==> src/rtl/perceptron_seq.sv <==
// rtl/perceptron_seq.sv - element assembly, weight/bias store and result capture around the perceptron; optional PERCEPTRON_SEQ_PERF_EN counters
`ifndef DATA_WIDTH
`define DATA_WIDTH 8
`endif

module perceptron_seq #(
    parameter int N          = 4,
    parameter int DATA_WIDTH = `DATA_WIDTH,
    parameter int LATENCY    = 1,
    parameter int AW         = $clog2(N + 1)
) (
    input  logic                             clk,
    input  logic                             rst_n,
    input  logic                             in_valid,
    output logic                             in_ready,
    input  logic [DATA_WIDTH-1:0]            in_data,
    input  logic                             wr_en,
    input  logic [AW-1:0]                    wr_addr,
    input  logic [DATA_WIDTH-1:0]            wr_data,
    output logic [N-1:0][DATA_WIDTH-1:0]     x_vec,
    output logic [N-1:0][DATA_WIDTH-1:0]     w_vec,
    output logic [DATA_WIDTH-1:0]            bias,
    input  logic [DATA_WIDTH-1:0]            y_in,
    output logic                             out_valid,
    input  logic                             out_ready,
    output logic [DATA_WIDTH-1:0]            out_data,
`ifdef PERCEPTRON_SEQ_PERF_EN
    output logic [15:0]                      vec_count,
    output logic [7:0]                       drop_count,
`endif
    output logic                             busy
);

    localparam int CW = $clog2(N);
    localparam int WW = $clog2(LATENCY + 1);

    typedef enum logic [1:0] {ST_LOAD, ST_WAIT, ST_OUT} state_t;

    state_t                        state_q, state_d;
    logic [CW-1:0]                 elem_cnt_q, elem_cnt_d;
    logic [WW-1:0]                 wait_cnt_q, wait_cnt_d;
    logic [N-1:0][DATA_WIDTH-1:0]  x_q, x_d;
    logic [N-1:0][DATA_WIDTH-1:0]  w_q, w_d;
    logic [DATA_WIDTH-1:0]         bias_q, bias_d;
    logic [DATA_WIDTH-1:0]         out_data_q, out_data_d;
`ifdef PERCEPTRON_SEQ_PERF_EN
    logic [15:0]                   vec_count_q, vec_count_d;
    logic [7:0]                    drop_count_q, drop_count_d;
`endif

    always_comb begin
        state_d    = state_q;
        elem_cnt_d = elem_cnt_q;
        wait_cnt_d = wait_cnt_q;
        x_d        = x_q;
        w_d        = w_q;
        bias_d     = bias_q;
        out_data_d = out_data_q;
`ifdef PERCEPTRON_SEQ_PERF_EN
        vec_count_d  = vec_count_q;
        drop_count_d = drop_count_q;
`endif
        case (state_q)
            ST_LOAD: begin
                if (in_valid) begin
                    for (int i = 0; i < N; i++) begin
                        if (elem_cnt_q == CW'(i)) x_d[i] = in_data;
                    end
                    if (elem_cnt_q == CW'(N - 1)) begin
                        elem_cnt_d = '0;
                        wait_cnt_d = '0;
                        state_d    = ST_WAIT;
                    end else begin
                        elem_cnt_d = elem_cnt_q + CW'(1);
                    end
                end
            end
            ST_WAIT: begin
                // y_in is sampled once the perceptron register has seen stable inputs
                if (wait_cnt_q == WW'(LATENCY)) begin
                    out_data_d = y_in;
                    wait_cnt_d = '0;
                    state_d    = ST_OUT;
                end else begin
                    wait_cnt_d = wait_cnt_q + WW'(1);
                end
            end
            ST_OUT: begin
                if (out_ready) begin
                    state_d = ST_LOAD;
`ifdef PERCEPTRON_SEQ_PERF_EN
                    vec_count_d = vec_count_q + 16'd1;
`endif
                end
            end
            default: state_d = ST_LOAD;
        endcase

        // Writes during WAIT are dropped so the datapath inputs stay frozen
        if (wr_en && state_q != ST_WAIT) begin
            for (int i = 0; i < N; i++) begin
                if (wr_addr == AW'(i)) w_d[i] = wr_data;
            end
            if (wr_addr == AW'(N)) bias_d = wr_data;
        end
`ifdef PERCEPTRON_SEQ_PERF_EN
        if (wr_en && state_q == ST_WAIT && drop_count_q != 8'hFF) begin
            drop_count_d = drop_count_q + 8'd1;
        end
`endif
    end

    always_ff @(posedge clk or negedge rst_n) begin
        if (!rst_n) begin
            state_q    <= ST_LOAD;
            elem_cnt_q <= '0;
            wait_cnt_q <= '0;
            x_q        <= '0;
            w_q        <= '0;
            bias_q     <= '0;
            out_data_q <= '0;
`ifdef PERCEPTRON_SEQ_PERF_EN
            vec_count_q  <= '0;
            drop_count_q <= '0;
`endif
        end else begin
            state_q    <= state_d;
            elem_cnt_q <= elem_cnt_d;
            wait_cnt_q <= wait_cnt_d;
            x_q        <= x_d;
            w_q        <= w_d;
            bias_q     <= bias_d;
            out_data_q <= out_data_d;
`ifdef PERCEPTRON_SEQ_PERF_EN
            vec_count_q  <= vec_count_d;
            drop_count_q <= drop_count_d;
`endif
        end
    end

    assign in_ready  = (state_q == ST_LOAD);
    assign busy      = (state_q != ST_LOAD);
    assign out_valid = (state_q == ST_OUT);
    assign x_vec     = x_q;
    assign w_vec     = w_q;
    assign bias      = bias_q;
    assign out_data  = out_data_q;
`ifdef PERCEPTRON_SEQ_PERF_EN
    assign vec_count  = vec_count_q;
    assign drop_count = drop_count_q;
`endif

endmodule

==> config.mk <==
export PLATFORM = asap7
export DESIGN_NAME = perceptron_seq
export DESIGN_NICKNAME = d
export VERILOG_FILES = /design/src/rtl/perceptron_seq.sv
export SDC_FILE = /design/constraint.sdc
export NUM_CORES = 1
export LEC_CHECK = 0
export BUFFER_PORTS_ARGS = -buffer_cell BUFx3_ASAP7_75t_R
export CORE_ASPECT_RATIO = 1.2
export CORE_MARGIN = 1.2
export CORE_UTILIZATION = 45
export CORNER = TC
export CTS_CLUSTER_SIZE = 12
export DETAILED_ROUTE_END_ITERATION = 8
export GPL_ROUTABILITY_DRIVEN = 0
export PLACE_DENSITY_LB_ADDON = 0.15
export SLEW_MARGIN = 25
export SYNTH_ARGS = -nofsm -noshare
export SYNTH_HDL_FRONTEND = slang
export SYNTH_SLANG_ARGS = --single-unit
==> constraint.sdc <==
# times in ps, capacitances in fF
create_clock -name clk -period 300 [get_ports clk]
set_input_delay 30 -clock clk [delete_from_list [all_inputs] [get_ports clk]]
set_output_delay 30 -clock clk [all_outputs]
set_load 1 [all_outputs]
Word-level counts from Yosys, hierarchy flattened
Index checks and enable logic that the tools add are counted.
{"block": "classes", "eq_ne": 14, "n_addsub": 2, "reduce_logical": 19, "mux": 10}
{"operator": "AND reduction 3 bit", "n": 5}
{"operator": "AND reduction 2 bit", "n": 7}
{"operator": "2-to-1 mux 2 bit", "n": 5}
{"operator": "== test 2 bit, second input constant", "n": 3}
{"operator": "== test 3 x 2 -> 1 bit, second input constant", "n": 2}
{"operator": "!= test 2 x 1 -> 1 bit, second input constant", "n": 3}
{"operator": "case mux 2 bit (3 select lines)", "n": 1}
{"operator": "== test 2 x 1 -> 1 bit, second input constant", "n": 2}
{"operator": "logical NOT 2 bit", "n": 2}
{"operator": "!= test 2 bit, second input constant", "n": 2}
{"operator": "AND reduction 4 bit", "n": 1}
{"operator": "nonzero test 2 bit", "n": 2}
{"operator": "== test 3 x 1 -> 1 bit, second input constant", "n": 1}
{"operator": "== test 3 bit, second input constant", "n": 1}
{"operator": "logical NOT 3 bit", "n": 1}
{"operator": "2-to-1 mux 1 bit", "n": 3}
{"operator": "adder 2 x 1 -> 2 bit, second input constant", "n": 1}
{"operator": "case mux 1 bit (2 select lines)", "n": 1}
{"operator": "adder 1 bit, second input constant", "n": 1}
{"operator": "logical AND 1 bit", "n": 1}
{"block": "totals", "reg_bits": 85}

Logic depth before layout (Yosys ltp)
{"block": "depth", "word_depth": 4, "mapped_depth": 7, "depth_no_buf": 4}

Worst setup path after synthesis
Ideal clock, no wire load.
{"block": "synth_path", "kind": "flip-flop to flip-flop", "startpoint": "register state_q[1]", "endpoint": "register w_q (netlist bit w_vec[24])", "required_time_ps": 281.1, "stages_incl_launch_ff": 7, "n_path_buf": 2, "setup_ps": 18.9, "synth_period_minus_slack_ps": 218.1, "setup_slack_ps": 81.9, "t_arrival_ps": 199.2, "path_cell_list": "DFFASRHQNx1 BUFx6f INVx5 OA211x2 BUFx6f NAND2x1 AO21x2"}
{"block": "synth_via", "elab_chain_cells": 3}
{"element": "from (decl)", "line_no": "39", "source": "state_t state_q, state_d;"}
{"element": "from (signal assigned)", "line_no": "127", "source": "state_q <= state_d;"}
{"element": "!= test 2 x 1 -> 1 bit", "line_no": "100", "source": "if (wr_en && state_q != ST_WAIT) begin"}
{"element": "logical AND 1 bit", "line_no": "100"}
{"element": "AND reduction 2 bit (no source line)"}
{"element": "to (signal assigned)", "line_no": "131", "source": "w_q <= w_d;"}
{"element": "to (decl)", "line_no": "43", "source": "logic [N-1:0][DATA_WIDTH-1:0] w_q, w_d;"}
Every way passes these cells.
A chain may end at the register's enable or synchronous reset.

Final worst setup path
{"block": "layout_path", "startpoint": "register state_q[0]", "endpoint": "register out_data_q[5], in the netlist out_data[5]"}
{"block": "layout_via", "elab_chain_cells": 2}
{"element": "== test 2 x 1 -> 1 bit", "line_no": "63", "source": "case (state_q)"}
{"element": "AND reduction 2 bit (no source line)"}
{"element": "to (signal assigned)", "line_no": "133", "source": "out_data_q <= out_data_d;"}
{"element": "to (decl)", "line_no": "45", "source": "logic [DATA_WIDTH-1:0] out_data_q, out_data_d;"}
Every way passes these cells.

==> impl_metrics.csv <==
group,metric,value,unit
detailed_routing,ant_nets,0,
placed_design,dpl.hpwl,909,um
clock_network,htree_levels,3,
run,cap_violations,0,
timing,rsz0062_at_grt,"no",
outcome,outcome,"completed",
timing,period_share,88.4,%
layout,layout_commonest_cell,"BUFx3",
timing,hold_viol_final,0,
timing,tightest_slew,182,ps
detailed_routing,viasPerCell,5.87,
detailed_routing,num_vias,4214,
floorplanning,die-area,184,sq um
global_routing,grt_pass1_wl,1970,um
detailed_routing,firstDrtPassIters,4,
yosys,netlist_instances,380,
power_and_ir_drop,power_density,20800,nW/um^2
clock_network,cts_resized,0,
detailed_routing,routedWlPerCell,1.74,um
floorplanning,die_h,14.6,um
critical_path,cp-start-kind,"flip-flop",
floorplanning,io_pins,115,
global_routing,grt_max_degree,46,
critical_path,path_max_fanout,13,
timing,drv_slew,0,
global_routing,grt_overflow,0,
clock_network,cts_buffer_depth,2,
floorplanning,coreArea,120,sq um
clock_network,numCtsBuffers,9,
detailed_routing,wl,1250,um
clock_network,clk_pin_slew,27,ps
placed_design,place_area,70.8,sq um
layout,nets,657,
critical_path,critical_path_class,"flip-flop to flip-flop",
power_and_ir_drop,power.leakage,51.0,nW
global_routing,grt_pass1_vias,3887,
yosys,ys_seq_area_share,57.5,%
yosys,syn_area,56.0,sq um
critical_path,arrival,313,ps
critical_path,cp-end-kind,"flip-flop",
timing,tns,0,ps
yosys,ys_seq_elements,85,
timing,finalCriticalPeriod,265,ps
min_path,hold_path_class,"input port to flip-flop",
floorplanning,rows,44,
timing,max_freq,3.77,GHz
yosys,yosysUniqueCellTypes,22,
timing,skew,3.52,ps
detailed_routing,drc_errors,0,
layout,num_antenna_cells,0,
yosys,ys.warnings.count,1,
power_and_ir_drop,ir_drop,5.65,mV
yosys,synth_area_per_cell,0.147,sq um
power_and_ir_drop,power,1.58,mW
clock_network,cts_tree,"done",
timing,maxSlewHeadroom,43.1,%
critical_path,required,347,ps
clock_network,clk_latency,64,ps
yosys,ys_async_sr_fraction,100,%
clock_network,root_buffer,"BUFx4",
floorplanning,start_util,46.7,%
global_routing,gr-usage-all-layers,8.27,%
floorplanning,chipWidth,12.6,um
yosys,synth-main-ff-cell,"DFFASRHQNx1",
placed_design,numPortBuffers,114,
timing,setup_viol_count_final,0,
clock_network,cts.sinks,85,
layout,syn2layout_area_growth,35.5,%
layout,final_cell_area,75.9,sq um
layout,drive_gt1_share,35.9,%
layout,mostFrequentLayoutCells,"BUFx3, INVx1, DFFASRHQNx1, TIEHIx1, AO21x1",
detailed_routing,first_iter_violations,121,
[what timing repair did]
item                                   in CTS  in global routing
setup buffers                               0                  0
hold buffers                               41                  6
endpoints found under the hold margin     100                 12
[area by class of cell]
type | instances | area (sq um)
Clock buffer | 11 | 1.20
Clock inverter | 5 | 0.408
Fill cell | 680 | 44.1
Inverter | 89 | 3.97
Multi-Input combinational cell | 189 | 17.8
Sequential cell | 85 | 32.2
Tap cell | 88 | 2.57
Tie cell | 85 | 3.72
Timing Repair Buffer | 166 | 14.0
[power breakdown]
part	total [mW]	switching (mW)	internal, mW
clock	0.197	0.118	0.0791
sequential	0.640	0.0884	0.552
combinational	0.739	0.322	0.417
total	1.58	0.529	1.05
[registers in the layout, indices dropped and copies added (netlist names)]
signal      cells
w_vec          32
x_vec          32
bias            8
out_data        8
elem_cnt_q      2
state_q         2
wait_cnt_q      1
[path summary, 6_finish.rpt]
check                            from           to  slack (ps)  cells after the start
setup / recovery           state_q[0]  out_data[5]          35                      5
hold / removal             wr_addr[0]    w_vec[25]           7                      3
min in group asynchronous       rst_n    x_vec[10]          11                      4
setup reg to reg           state_q[0]  out_data[5]          35                      5
max in group asynchronous       rst_n    w_vec[16]         212                      4
hold reg to reg               bias[5]      bias[5]          69                      2
[through the flow]
stage | hold slack, ps | worst slack, ps | std cells | util (%)
after floorplan | 8.84 | 81.9 | 464 | -
after global placement | 51.9 | 45.3 | 655 | 59.1
after detailed placement | 51.7 | 40.8 | 655 | 59.1
after CTS | 0.0404 | 31.4 | 712 | 62.9
after global routing | 3.10 | 22.3 | 718 | 63.2
final | 6.61 | 34.9 | 718 | 63.2
[cell families (layout without fill, tap and decap cells)]
logic type,after synthesis,count (layout),share of synthesized area [%]
buffers and inverters,105,271,10.5
AND/OR/NAND/NOR,101,101,16.9
AO/OA/AOI/OAI,86,86,14.4
flip-flops,85,85,57.5
XOR/XNOR,2,2,0.573
other,1,85,0.0781
[routing by layer]
layer,GRT usage (%),share of wire (%),vias up,routed length (um)
M7,0,0,-,0
M1,-,-,1595,-
M4,2.70,8.7,70,109
M3,16.0,48,255,604
M6,0,0,0,0
M2,18.5,37,2294,465
M5,3.50,5.6,0,70
[synth_stat cells (all sizes together), types with 2 or more instances]
| cell | instances | area, sq um |
|---|---|---|
| AND2 | 4 | 0.350 |
| AND3 | 44 | 3.85 |
| AND5 | 3 | 0.875 |
| AO21 | 65 | 5.89 |
| BUF | 16 | 1.92 |
| DFFASRHQN | 85 | 32.2 |
| INV | 89 | 3.97 |
| NAND2 | 15 | 1.31 |
| NOR2 | 24 | 2.10 |
| OA21 | 18 | 1.84 |
| OR3 | 11 | 0.962 |
| XNOR2 | 2 | 0.321 |
[worst max-delay path, cell delays in order (launching register included)]
cell and delay, ps:
DFFASRHQNx1 90, BUFx3 37, OR3x1 50, BUFx6f 35, NAND2x1 13, OA21x2 23
No activity file was read; power rests on OpenSTA's default activity.
